`config.mk`:
```
export PLATFORM = asap7
export DESIGN_NAME = tlc_param
export DESIGN_NICKNAME = d
export VERILOG_FILES = /design/src/rtl/tlc_param.sv
export SDC_FILE = /design/constraint.sdc
export NUM_CORES = 1
export LEC_CHECK = 0
export BUFFER_PORTS_ARGS = -buffer_cell BUFx4_ASAP7_75t_R
export CORE_MARGIN = 1
export CORE_UTILIZATION = 50
export CORNER = BC
export DETAILED_ROUTE_END_ITERATION = 8
export PLACE_DENSITY = 0.68
export SLEW_MARGIN = 20
export SYNTH_ARGS = -nofsm -noshare
export SYNTH_HDL_FRONTEND = slang
export SYNTH_SLANG_ARGS = --single-unit
```
`constraint.sdc`:
```
# times in ps, capacitances in fF
create_clock -name clk -period 539 [get_ports clk]
set_input_delay 107.8 -clock clk [delete_from_list [all_inputs] [get_ports clk]]
set_output_delay 107.8 -clock clk [all_outputs]
set_load 1 [all_outputs]
```
`src/rtl/tlc_param.sv`:
```
// Parametrised two-road traffic light controller: main road with left-turn arrow,
// side road with pedestrian walk, night flashing mode. Moore outputs, registered.
module tlc_param #(
  parameter int TW         = 8,
  parameter int MIN_GREEN  = 6,
  parameter int YELLOW     = 2,
  parameter int ARROW      = 3,
  parameter int SIDE_GREEN = 4,
  parameter int ALL_RED    = 1
) (
  input  logic       clk,
  input  logic       clr,
  input  logic       SD,
  input  logic       MD,
  input  logic       PB,
  input  logic       FLASH,
  output logic       MR,
  output logic       MY,
  output logic       MG,
  output logic       MA,
  output logic       SR,
  output logic       SY,
  output logic       SG,
  output logic       WALK,
  output logic [3:0] STATE
);

  localparam int TMAX = (1 << TW) - 1;

  if (MIN_GREEN < 1 || MIN_GREEN > TMAX || YELLOW < 1 || YELLOW > TMAX ||
      ARROW < 1 || ARROW > TMAX || SIDE_GREEN < 1 || SIDE_GREEN > TMAX ||
      ALL_RED < 1 || ALL_RED > TMAX) begin : g_bad_param
    $error("tlc_param: every duration parameter must be in 1..2^TW-1");
  end

  // A phase of duration D ends on the edge where the dwell timer reads D-1.
  localparam logic [TW-1:0] MG_LAST = TW'(MIN_GREEN - 1);
  localparam logic [TW-1:0] Y_LAST  = TW'(YELLOW - 1);
  localparam logic [TW-1:0] A_LAST  = TW'(ARROW - 1);
  localparam logic [TW-1:0] SG_LAST = TW'(SIDE_GREEN - 1);
  localparam logic [TW-1:0] AR_LAST = TW'(ALL_RED - 1);

  typedef enum logic [3:0] {
    S_MAIN_GREEN  = 4'd0,
    S_MAIN_YELLOW = 4'd1,
    S_ARROW       = 4'd2,
    S_SIDE_GREEN  = 4'd3,
    S_SIDE_YELLOW = 4'd4,
    S_ALL_RED     = 4'd5,
    S_FLASHING    = 4'd8
  } state_t;

  state_t          state, state_nxt;
  logic [TW-1:0]   tmr;
  logic            sd_req, md_req, pb_req;
  logic            walk_act, walk_nxt;
  logic            blink, blink_nxt;
  logic [7:0]      lamp_q, lamp_nxt;
  logic            enter_s2, enter_s3, side_busy;

  always_comb begin
    state_nxt = state;
    case (state)
      S_MAIN_GREEN: begin
        if (FLASH)
          state_nxt = S_FLASHING;
        else if (tmr >= MG_LAST && (sd_req || md_req || pb_req))
          state_nxt = S_MAIN_YELLOW;
      end
      S_MAIN_YELLOW: if (tmr == Y_LAST)  state_nxt = md_req ? S_ARROW : S_SIDE_GREEN;
      S_ARROW:       if (tmr == A_LAST)  state_nxt = (sd_req || pb_req) ? S_SIDE_GREEN : S_MAIN_GREEN;
      S_SIDE_GREEN:  if (tmr == SG_LAST) state_nxt = S_SIDE_YELLOW;
      S_SIDE_YELLOW: if (tmr == Y_LAST)  state_nxt = S_ALL_RED;
      S_ALL_RED:     if (tmr == AR_LAST) state_nxt = S_MAIN_GREEN;
      S_FLASHING:    if (!FLASH)         state_nxt = S_ALL_RED;
      default:       state_nxt = S_MAIN_GREEN;
    endcase
  end

  assign enter_s2  = (state_nxt == S_ARROW) && (state != S_ARROW);
  assign enter_s3  = (state_nxt == S_SIDE_GREEN) && (state != S_SIDE_GREEN);
  assign side_busy = (state == S_SIDE_GREEN) || (state == S_SIDE_YELLOW);

  // Walk and blink are computed ahead so the lamp register lines up with the state register.
  always_comb begin
    walk_nxt = walk_act;
    if (enter_s3)
      walk_nxt = pb_req;
    else if (state_nxt != S_SIDE_GREEN)
      walk_nxt = 1'b0;

    blink_nxt = 1'b0;
    if (state_nxt == S_FLASHING)
      blink_nxt = (state == S_FLASHING) ? ~blink : 1'b1;
  end

  // Lamp order: MR MY MG MA SR SY SG WALK
  always_comb begin
    lamp_nxt = 8'b0000_0000;
    case (state_nxt)
      S_MAIN_GREEN:  lamp_nxt = 8'b0010_1000;
      S_MAIN_YELLOW: lamp_nxt = 8'b0100_1000;
      S_ARROW:       lamp_nxt = 8'b1001_1000;
      S_SIDE_GREEN:  lamp_nxt = {7'b1000_001, walk_nxt};
      S_SIDE_YELLOW: lamp_nxt = 8'b1000_0100;
      S_ALL_RED:     lamp_nxt = 8'b1000_1000;
      S_FLASHING:    lamp_nxt = {1'b0, blink_nxt, 2'b00, blink_nxt, 3'b000};
      default:       lamp_nxt = 8'b1000_1000;
    endcase
  end

  // A clear on entering the serving phase wins over a same-edge request.
  always_ff @(posedge clk or posedge clr) begin
    if (clr) begin
      state    <= S_MAIN_GREEN;
      tmr      <= '0;
      sd_req   <= 1'b0;
      md_req   <= 1'b0;
      pb_req   <= 1'b0;
      walk_act <= 1'b0;
      blink    <= 1'b0;
      lamp_q   <= 8'b0010_1000;
    end else begin
      state <= state_nxt;
      if (state_nxt != state)
        tmr <= '0;
      else if (tmr != '1)
        tmr <= tmr + TW'(1);

      if (enter_s3)
        sd_req <= 1'b0;
      else if (SD && !side_busy)
        sd_req <= 1'b1;

      if (enter_s3)
        pb_req <= 1'b0;
      else if (PB && !side_busy)
        pb_req <= 1'b1;

      if (enter_s2)
        md_req <= 1'b0;
      else if (MD && state != S_ARROW)
        md_req <= 1'b1;

      walk_act <= walk_nxt;
      blink    <= blink_nxt;
      lamp_q   <= lamp_nxt;
    end
  end

  assign {MR, MY, MG, MA, SR, SY, SG, WALK} = lamp_q;
  assign STATE = state;

endmodule

```
-- Yosys cells after proc, flatten, opt, wreduce, memory -nomap -nowiden
Index checks and enable logic that the tools add are counted.
- add/subtract/negate cells: 1
- magnitude comparators: 1
- equality and inequality tests: 19
- muxes and demuxes: 24
- bitwise logic cells: 1
- reduce and logical (&&, ||, !) cells: 18
- operators with widths (cell ; count):
    8-bit case mux with 6 select lines ; 1
    4-bit two-way mux ; 8
    4-bit case mux with 7 select lines ; 1
    4-bit by 2-bit equality test with 1-bit output, second input constant ; 4
    8-bit by 2-bit equality test with 1-bit output, second input constant ; 2
    8-bit two-way mux ; 2
    4-bit by 3-bit equality test with 1-bit output, second input constant ; 3
    4-bit by 2-bit inequality test with 1-bit output, second input constant ; 3
    1-bit two-way mux ; 11
    8-bit by 1-bit adder with 8-bit output, second input constant ; 1
    4-bit by 1-bit equality test with 1-bit output, second input constant ; 2
    4-bit equality test, second input constant ; 2
    8-bit by 1-bit equality test with 1-bit output, second input constant ; 1
    8-bit by 3-bit greater-or-equal comparator with 1-bit output, second input constant ; 1
    4-bit logical NOT ; 2
    8-bit logical NOT ; 1
    8-bit inequality test, second input constant ; 1
    2-bit nonzero test ; 4
    1-bit logical AND ; 6
    1-bit logical OR ; 4
    4-bit inequality test ; 1
    2-bit two-way mux ; 1
    1-bit logical NOT ; 1
    1-bit NOT ; 1
- register bits: 25

-- Depth between registers and ports, before layout
Gate-level depths: netlist (run 1).
- depth after elaboration: 10
- depth in mapped cells: 8

-- Worst setup path before layout (run 1)
No wires, ideal clock.
- path type: input to register
- from: input port FLASH
- to: register tmr[3]
- library setup time: 15.0 ps
- data arrival time: 255.0 ps
- required time: 524.0 ps
- path slack: 269.0 ps
- stages on the path: 6
- buffers on the path: 1
- cells stage by stage: OR5x1 > OA221x2 > OA211x2 > BUFx6f > XNOR2x1 > AND4x1
- word-level cells in the longest chain between the ends: 4
- elaborated cells between the ends (all ways): 6
- those cells by class: 1 x eq/ne; 4 x mux; 1 x reduce/logical
- RTL lines (what ; line ; source):
    from (decl) ; 16 ; input logic FLASH,
    4-bit two-way mux (on tied branches) ; 75, 65 ;
    4-bit case mux with 7 select lines * ; 63 ; case (state)
    4-bit inequality test * ; 125 ; if (state_nxt != state)
    8-bit two-way mux or 2-bit nonzero test (tied branches) ; - ;
    to (signal assigned) ; 128 ; tmr <= tmr + TW'(1);
    to (decl) ; 54 ; logic [TW-1:0] tmr;
Mark *: on every way between the ends. The rest lies on a longest branch, timed or not.
A chain may end at the register's enable or synchronous reset.

-- Worst setup path after layout (run 1)
- from: register state[0] (netlist: STATE[0])
- to: output port STATE[0]
- RTL lines (what ; line ; source):
    from (decl) ; 53 ; state_t state, state_nxt;
    from (signal assigned) ; 124 ; state <= state_nxt;
    to (decl) ; 25 ; output logic [3:0] STATE
No word-level cell between the ends.

==> results of run 1 <==
## path summary, 6_finish.rpt
path	startpoint	slack, ps	to
min in group asynchronous	clr	110	STATE[1]
worst max-delay path	STATE[0]	268	STATE[0]
worst max register to register	STATE[0]	270	tmr[5]
worst min-delay path	blink	46	blink
worst min register to register	blink	46	blink
max in group asynchronous	clr	377	lamp_q[5]
## kinds of logic (layout without fill, tap and decap cells)
family                 after synthesis  in the layout  synth area share, %
AO/OA/AOI/OAI                       23             23                 13.8
buffers and inverters               33             46                 9.15
other                                1             24                0.206
XOR/XNOR                             4              4                 3.10
flip-flops                          24             24                 42.9
AND/OR/NAND/NOR                     65             65                 30.8
## synth_stat cells (2+ instances only)
cell	number
AND4x1	7
NAND2x1	13
XOR2x2	2
BUFx2	3
AND5x1	2
OA21x2	4
AND2x2	6
OAI21x1	7
OA211x2	2
NAND3x1	3
DFFASRHQNx1	24
AND3x1	13
OR4x1	4
NOR2x1	4
AO21x1	2
INVx1	24
AOI21x1	2
OR5x1	3
BUFx6f	3
OR3x1	6
## layout make-up
type	instances	area [um2]	share of cell area [%]
Inverter	26	1.20	4.83
Sequential cell	24	9.10	36.8
Clock buffer	3	0.219	0.884
Timing Repair Buffer	17	1.74	7.01
Tie cell	24	1.05	4.24
Multi-Input combinational cell	92	10.1	40.8
Tap cell	46	1.34	5.42
## per-layer routing
metal | up-vias | global-route usage (%) | wire length (um)
M1 | 559 | - | -
M2 | 846 | 14.9 | 144
M3 | 61 | 14.0 | 185
M4 | 14 | 1.49 | 20
M5 | 0 | 1.75 | 10
M6 | 0 | 0 | 0
M7 | - | 0 | 0
## sequential cells by signal (all words and copies together), names as in the netlist
| signal | cells |
|---|---|
| sd_req | 1 |
| lamp_q | 7 |
| tmr | 8 |
| md_req | 1 |
| walk_act | 1 |
| blink | 1 |
| pb_req | 1 |
| STATE | 4 |
## worst register-to-register path, stage by stage, from the launching register on
cell and delay (ps):
DFFASRHQNx1 74, INVx1 27, OR5x1 38, OA221x2 21, OA211x2 39, XNOR2x1 30, AND4x1 30
## where the power goes
| group | leakage (nW) | internal, mW | total [mW] | switching [mW] |
|---|---|---|---|---|
| clock | 0.130 | 0.00766 | 0.0267 | 0.0190 |
| combinational | 9.38 | 0.0889 | 0.188 | 0.0994 |
| sequential | 2.61 | 0.0827 | 0.107 | 0.0243 |
| total | 12.1 | 0.179 | 0.322 | 0.143 |
## through the flow
step                      power [mW]  instance area [um2]
after floorplan                0.265                 22.2
after global placement         0.295                 24.5
after detailed placement       0.297                 24.5
after CTS                      0.323                 24.7
after global routing           0.334                 24.7
final                          0.322                 24.7
==> summary.md, run 1 <==
| Metric | Value |
|---|---|
| Outcome | finished, final reports clean |
| # IOs | 18 |
| GRT overflow | 0 |
| Syn_area_per_cell | 0.141 um2 |
| CTS tree | built |
| Max incr delay on CP | 73 ps |
| Peak Freq | 3.69 GHz |
| Die Span Y | 8.51 um |
| Largest delay contributor family on the critical path | flip-flops |
| Cells after synthesis | 150 |
| Post-Syn Area | 21.2 um2 |
| Crit path launch type | register |
| # hold bufs at CTS | 0 |
| Die outline width | 8.51 um |
| FILL cells | 206 |
| Relative slew slack | 54.3% |
| H-tree levels | 1 |
| Hold Worst Slack | 46.0 ps |
| Starting density of the core | 52.6% |
| GRT Total Usage | 6.63% |
| Clk Latency, worst-skew pair | 36 ps |
| DP Worst Slack | 239 ps |
| Setup Skew | 3.63 ps |
| Slowest CP cell | DFFASRHQNx1 |
| Post_cts resized | 0 |
| Largest net degree at the start of global routing | 25 |
| Post-synthesis register bit count | 24 |
| Most frequent cells in the layout | DFFASRHQNx1 (24), TIEHIx1 (24), INVx1 (24) |
| Layout area overhead | 16.8% |
| First drt pass iteration count | 2 |
| Max-Cap Viols | 0 |
| DRC | 0 |
| Port bufs | 17 |
| Std-Cell Rows | 23 |
| Critical-path maximum fanout | 11 |
| Setup violations, final | 0 |
| Longest Clk Path Bufs | 2 |
| Post-synth cell types | 36 |
| Clock period minus worst slack | 271 ps |
| Via count | 1,480 |
| Hold path cells | 1 |
| Post-synth ARST share | 100% |
| Main area contributors after synthesis | DFFASRHQNx1 (43%), AND3x1 (5.4%), NAND2x1 (5.4%) |
| Setup ws final | 268 ps |
| Power per cell area | 13,000 nW/um2 |
| Post-synth top area cell | DFFASRHQNx1 |
| Hold Violations, Final | 0 |
| CP cell instances | INVx1 > BUFx4 |
| CTS Buf Count | 3 |
| Final HPWL DP | 281 um |
| Clk root buf | BUFx2 |
| Full die area | 72.4 um2 |
| Critical Path AT | 163 ps |
| Final Util | 61.5% |
| WP buf/inv | 2 |
| Critical Path Stages | 2 |
| Final non-filler cell total | 232 |
| Wire per inst | 1.55 um |
| Ant diodes | 0 |
| Fin nets | 194 |
| Antenna Violating Nets Remaining | 0 |
| DRC marker count from the first detailed-route iteration | 35 |
| CTS Sinks | 24 |
| Worst EP required | 431 ps |
| Max IR drop VDD | 3.92 mV |
| Crit path kind | reg -> out |
| Top FF cell, synth | DFFASRHQNx1 |
| Hold crit path type | reg -> reg |
| Pins over their slew limit | 0 |
| Core footprint | 40.2 um2 |
| Setup TNS Final | 0 ps |
| Placer Congestion | 0.483 |
| First-pass GRT wire length | 600 um |
| Worst reg-to-reg path cell count | 6 |
| Via-to-Cell Ratio | 6.38 |
| WL final | 360 um |
| Fin crit share | 50.3% |
| Worst slew pin tran | 146 ps |
| Pleak | 12.1 nW |
| RSZ-0062 raised after global routing | false |
| Clk slew on worst S/H paths | 29 ps |
| Critical path endpoint category | primary output |
| Post-synth top area share | 42.9% |
| Setup Buffers After CTS | 0 |
| Ys Warns | 1 |
| DP Cell Count | 229 |
| Layout cell share with drive strength beyond 1 | 24.2% |
| Sequential element share of the synthesized area | 42.9% |
| Vias in the first global route | 1,372 |
No activity file was read; power rests on OpenSTA's default activity.
==> inputs of run 2 (changes only) <==
Settings changed: PLACE_DENSITY 0.68 to 0.71.
Clock period 539 ps to 220 ps, I/O delays scaled along.
==> run 2 against run 1 <==
Compared with the run above: the run now ends with negative setup slack unresolved; critical path depth increased by 4; sequential share of layout area shrank 4.7 points; total power grew to 2.9 times the previous value; combinational power rose to 3.3 times the previous value; wire length increased by 14%; critical endpoint is now tmr[5]; largest cell class unchanged.
==> summary.md, run 2 (synthesis results as in run 1) <==
| Metric | Value |
|---|---|
| Critical-path maximum fanout | 8 (-3) |
| Setup Skew | 3.99 ps (+0.366 ps) |
| Worst R2R Setup Slack | -8 ps (-278 ps) |
| Final HPWL DP | 328 um (+17%) |
| Pleak | 17.0 nW (+40%) |
| Antenna Violating Nets Remaining | 0 (unchanged) |
| Hold Worst Slack | 23.8 ps (-22.2 ps) |
| Power per cell area | 32,600 nW/um2 (+150%) |
| Part of the power in registers | 26.0% (-7.2 points) |
| Commonest non-fill, non-tap cell in the layout | BUFx3 |
| H-tree levels | 1 (unchanged) |
| Crit path kind | reg -> reg |
| # IOs | 18 (unchanged) |
| Max-Cap Viols | 0 (unchanged) |
| Worst EP required | 244 ps (-187 ps) |
| DRC marker count from the first detailed-route iteration | 35 (unchanged) |
| Wire per inst | 1.51 um (-2.6%) |
| DR WL M3 | 221 um (+19%) |
| RSZ-0062 raised after global routing | true |
| # hold bufs at CTS | 0 (unchanged) |
| Max IR drop VDD | 9.05 mV (+130%) |
| Worst reg-to-reg path cell count | 6 (unchanged) |
| Via-to-Cell Ratio | 6.04 (-5.4%) |
| Starting density of the core | 52.6% (unchanged) |
| Clk Latency, worst-skew pair | 37 ps (+2 ps) |
| Critical Path AT | 252 ps (+89 ps) |
| Failing checks | negative setup slack |
| DRC | 0 (unchanged) |
| Setup ws final | -7.74 ps (-276 ps) |
| Placer Congestion | 0.504 (+4.2%) |
| Placed inst area | 27.7 um2 (+13%) |
| Final Util | 70.5% (+9.1 points) |
| Peak Freq | 4.39 GHz |
| Clk slew on worst S/H paths | 32 ps (+4 ps) |
| Largest Register | tmr |
| Crit path launch type | register |
| CTS tree | built |
| Std-Cell Rows | 23 (unchanged) |
| Final non-filler cell total | 272 (+17%) |
| Core footprint | 40.2 um2 (unchanged) |
| CTS Buf Count | 3 (unchanged) |
| Fin crit share | 104% |
| WL M4 | 33 um (+65%) |
| Vias in the first global route | 1,544 (+13%) |
| Die Span Y | 8.51 um (unchanged) |
| Critical path endpoint category | register |
| Die outline width | 8.51 um (unchanged) |
| Longest Clk Path Bufs | 2 (unchanged) |
| First-pass GRT wire length | 678 um (+13%) |
| Hold Violations, Final | 0 (unchanged) |
| Switching power | 0.385 mW (+170%) |
| Largest net degree at the start of global routing | 15 (-40%) |
| CTS Sinks | 24 (unchanged) |
| M2 Wirelength | 146 um (+1.4%) |
| Worst slew pin tran | 80.3 ps (-66.0 ps) |
| Ant diodes | 0 (unchanged) |
| Full die area | 72.4 um2 (unchanged) |
| Internal power | 0.542 mW (+200%) |
| FF-to-FF End | tmr[5] |
| Clock share of power | 8.1% (-0.2 points) |
| Largest register FFs | 8 (unchanged) |
| Pins over their slew limit | 0 (unchanged) |
| Switching Fraction | 41.5% (-2.8 points) |
| Design area | 28.4 um2 (+15%) |
| Clk root buf | BUFx2 |
| Setup violations, final | 14 (+14) |
| Relative slew slack | 74.9% (+21 points) |
| WL final | 411 um (+14%) |
| Port bufs | 17 (unchanged) |
| GRT overflow | 0 (unchanged) |
| FILL cells | 206 (unchanged) |
| Outcome | finished, violations left |
| Hold crit path type | in -> async |
| Layout cell share with drive strength beyond 1 | 38.9% (+15 points) |
| Via count | 1,642 (+11%) |
| First drt pass iteration count | 2 (unchanged) |
| Layout area overhead | 34.0% |
| Clock period minus worst slack | 228 ps |
| Combinational share of power | 65.9% (+7.4 points) |
| GRT Total Usage | 7.61% (+0.98 points) |
| Most frequent cells in the layout | BUFx3 (37), DFFASRHQNx1 (24), TIEHIx1 (24) |
| Fin nets | 233 (+20%) |
| DP Cell Count | 264 (+15%) |
| Startpoint of the worst register-to-register path | STATE[3] |
-- run 2: worst max path at each step --
| stage | endpoint | cells past startpoint | slack, ps | from |
|---|---|---|---|---|
| floorplan | tmr[1] | 8 | -19 | tmr[5] |
| global placement | tmr[5] | 6 | -5 | tmr[3] |
| detailed placement | tmr[3] | 6 | -8 | tmr[3] |
| CTS | walk_act | 8 | -7 | tmr[4] |
| global route | tmr[5] | 6 | -12 | STATE[3] |
| finish | tmr[5] | 6 | -8 | STATE[3] |
-- run 2: per-layer routing --
metal / up-vias / part of all wire [%] / GRT usage (%)
M7: - / 0 / 0
M6: 0 / 0 / 0
M5: 0 / 2.2 / 2.25
M4: 12 / 8.0 / 1.73
M3: 84 / 54 / 17.1
M2: 908 / 36 / 15.8
M1: 638 / - / -
-- run 2: stage by stage --
stage	power (mW)	setup WS [ps]	setup TNS (ps)
final	0.926	-7.74	-68.4
after global routing	0.953	-12.4	-144
after CTS	0.928	-6.67	-48.5
after detailed placement	0.833	-8.45	-62.6
after global placement	0.827	-4.57	-24.7
after floorplan	0.651	-18.7	-148
-- run 2: cell type report --
class / count / area (um2) / area share (%)
multi-input cells: 92 / 10.1 / 35.7
tie cells: 24 / 1.05 / 3.70
clock buffers: 3 / 0.219 / 0.770
clock inverters: 1 / 0.0729 / 0.257
well taps: 46 / 1.34 / 4.73
inverters: 26 / 1.21 / 4.26
repair buffers: 56 / 5.26 / 18.5
flip-flops and latches: 24 / 9.10 / 32.0
-- run 2: power by group through the flow --
stage                     sequential [mW]  combinational (mW)  clock, mW
final                               0.241               0.611     0.0748
after global routing                0.243               0.632     0.0784
after CTS                           0.240               0.612     0.0752
after detailed placement            0.246               0.587          0
after global placement              0.245               0.582          0
after floorplan                     0.237               0.413          0
-- run 2: repair_timing --
item                                    4_1_cts  5_1_grt
cloned                                        0        0
setup buffers                                 4        0
pin swaps                                     6        2
gates resized for setup                       2        0
endpoints found under the setup margin       16       16
-- run 2: worst max-delay path: stages, from the launching register on --
cell	delay, ps
DFFASRHQNx1	56
AND2x2	27
AND4x1	29
AO21x2	20
AO211x2	21
AND4x2	34
AND4x1	25
==> inputs of run 3 (changes only) <==
Settings changed: ABC_CLOCK_PERIOD_IN_PS set to 220, MAX_ROUTING_LAYER set to M5.
==> run 3 against run 2 <==
Compared with the run above: the flow still finishes with violations (negative setup slack); clock-buffer cell count is the same; hold slack worse by 0.83 ps; clock skew up 0.28 ps; worst setup slack got worse by 0.67 ps; design area up 0.82%; combinational power up 2%; largest cell class unchanged; largest power group unchanged; highest routed layer unchanged.
==> summary.md, run 3 (synthesis results as in run 1) <==
| Metric | Value |
|---|---|
| Fin crit share | 104% (+0.30 points) |
| DRC | 0 (unchanged) |
| Setup ws final | -8.41 ps (-0.671 ps) |
| Switching power | 0.390 mW (+1.4%) |
| GRT overflow | 0 (unchanged) |
| Die Span Y | 8.51 um (unchanged) |
| Final HPWL DP | 326 um (-0.49%) |
| Final Util | 71.1% (+0.58 points) |
| Starting density of the core | 52.6% (unchanged) |
| Hold Violations, Final | 0 (unchanged) |
| Antenna Violating Nets Remaining | 0 (unchanged) |
| DRC marker count from the first detailed-route iteration | 37 (+5.7%) |
| Std-Cell Rows | 23 (unchanged) |
| Failing checks | negative setup slack |
| First-pass GRT wire length | 703 um (+3.7%) |
| Clock share of power | 7.9% (-0.2 points) |
| Longest Clk Path Bufs | 2 (unchanged) |
| First drt pass iteration count | 3 (+1) |
| Clk root buf | BUFx2 |
| Max-Cap Viols | 0 (unchanged) |
| Port bufs | 17 (unchanged) |
| Commonest non-fill, non-tap cell in the layout | BUFx3 |
| Setup Skew | 4.27 ps (+0.279 ps) |
| Core footprint | 40.2 um2 (unchanged) |
| H-tree levels | 1 (unchanged) |
| Critical-path maximum fanout | 8 (unchanged) |
| CTS tree | built |
| Full die area | 72.4 um2 (unchanged) |
| Most frequent cells in the layout | BUFx3 (38), DFFASRHQNx1 (24), TIEHIx1 (24) |
| Layout area overhead | 35.1% |
| Hold crit path type | in -> async |
| # IOs | 18 (unchanged) |
| Largest register FFs | 8 (unchanged) |
| WL final | 421 um (+2.4%) |
| GRT Total Usage | 10.5% (+2.8 points) |
| Clk Latency, worst-skew pair | 38 ps (about the same) |
| Relative slew slack | 74.6% (-0.27 points) |
| CTS Buf Count | 3 (unchanged) |
| Largest net degree at the start of global routing | 15 (unchanged) |
| Switching Fraction | 41.5% (-0.073 points) |
| Part of the power in registers | 25.7% (-0.3 points) |
| Power per cell area | 32,900 nW/um2 (+0.71%) |
| Combinational share of power | 66.5% (+0.6 points) |
| Worst slew pin tran | 81.2 ps (+0.856 ps) |
| Largest Register | tmr |
| Layout cell share with drive strength beyond 1 | 39.5% (+0.54 points) |
| Fin nets | 235 (+0.86%) |
| Via count | 1,626 (-0.97%) |
| Clock period minus worst slack | 228 ps (+0.671 ps) |
| Crit path launch type | register |
| # hold bufs at CTS | 0 (unchanged) |
| Critical Path AT | 252 ps (about the same) |
| Placer Congestion | 0.561 (+11%) |
| Vias in the first global route | 1,568 (+1.6%) |
| Internal power | 0.551 mW (+1.7%) |
| Via-to-Cell Ratio | 5.93 (-1.7%) |
| Tot Pwr | 0.940 mW (+1.5%) |
| Worst EP required | 244 ps (about the same) |
| Wire per inst | 1.54 um (+1.7%) |
| Critical path endpoint category | register |
| Pins over their slew limit | 0 (unchanged) |
| Outcome | finished, violations left |
| CTS Sinks | 24 (unchanged) |
| Peak Freq | 4.38 GHz (-0.29%) |
| Clk slew on worst S/H paths | 33 ps (about the same) |
| Max IR drop VDD | 9.11 mV (+0.65%) |
| Crit path kind | reg -> reg |
| RSZ-0062 raised after global routing | true |
| Pleak | 17.3 nW (+1.4%) |
| Ant diodes | 0 (unchanged) |
| Die outline width | 8.51 um (unchanged) |
| Setup violations, final | 14 (unchanged) |
## run 3: cell count changes in the layout (fill, tap and decap cells not counted), sizes merged
cell,delta
BUF,+2
## run 3: timing repair
action | in CTS | in global routing
cloned | 0 | 0
pin swaps | 5 | 3
resized for setup | 1 | 1
setup buffers | 6 | 0
endpoints found under the setup margin | 16 | 17
## run 3: power groups by stage
stage | Clock, mW | Sequential, mW | Combinational [mW]
floorplan | 0 | 0.237 | 0.413
CTS | 0.0750 | 0.241 | 0.623
global placement | 0 | 0.246 | 0.585
detailed placement | 0 | 0.246 | 0.592
finish | 0.0739 | 0.241 | 0.625
global route | 0.0792 | 0.244 | 0.651
## run 3: worst paths after layout
path / start / endpoint / slack [ps] / cells after the start
worst min-delay path: clr / lamp_q[6] / 23 / 2
worst max-delay path: STATE[3] / tmr[5] / -8 / 6
worst min register to register: blink / blink / 48 / 1
min in group clk: FLASH / STATE[3] / 27 / 3
max in group asynchronous: clr / tmr[5] / 141 / 3
worst max register to register: STATE[3] / tmr[5] / -8 / 6
## run 3: final cells by class
| type | instances | area [um2] |
|---|---|---|
| repair buffers | 58 | 5.50 |
| well taps | 46 | 1.34 |
| inverters | 26 | 1.21 |
| tie cells | 24 | 1.05 |
| multi-input cells | 92 | 10.1 |
| clock inverters | 1 | 0.0729 |
| clock buffers | 3 | 0.219 |
| fillers | 194 | 11.6 |
| flip-flops and latches | 24 | 9.10 |
## run 3: critical path: stages, from the launching register on
cell and delay [ps]:
DFFASRHQNx1 56, AND2x2 26, AND4x1 27, AO21x2 20, AO211x2 21, AND4x2 36, AND4x1 25
## run 3: metal layers
metal | global-route usage, % | routed length (um) | part of all wire, %
M7 | - | 0 | 0
M5 | 2.69 | 14 | 3.3
M2 | 17.0 | 155 | 37
M6 | - | 0 | 0
M3 | 17.3 | 222 | 53
M4 | 1.97 | 28 | 6.7
## run 3: metrics by stage
| stage | setup slack (ps) | setup TNS, ps | std cells | cell area [um2] | hold WS (ps) |
|---|---|---|---|---|---|
| 2_1_floorplan | -18.7 | -148 | 173 | 22.2 | 43.0 |
| 3_3_place_gp | -4.74 | -26.8 | 264 | 27.8 | 45.1 |
| 3_5_place_dp | -9.47 | -68.2 | 264 | 27.8 | 48.1 |
| 4_1_cts | -6.13 | -46.9 | 274 | 28.6 | 23.8 |
| 5_1_grt | -11.9 | -143 | 274 | 28.6 | 22.5 |
| 6_report | -8.41 | -71.0 | 274 | 28.6 | 23.0 |
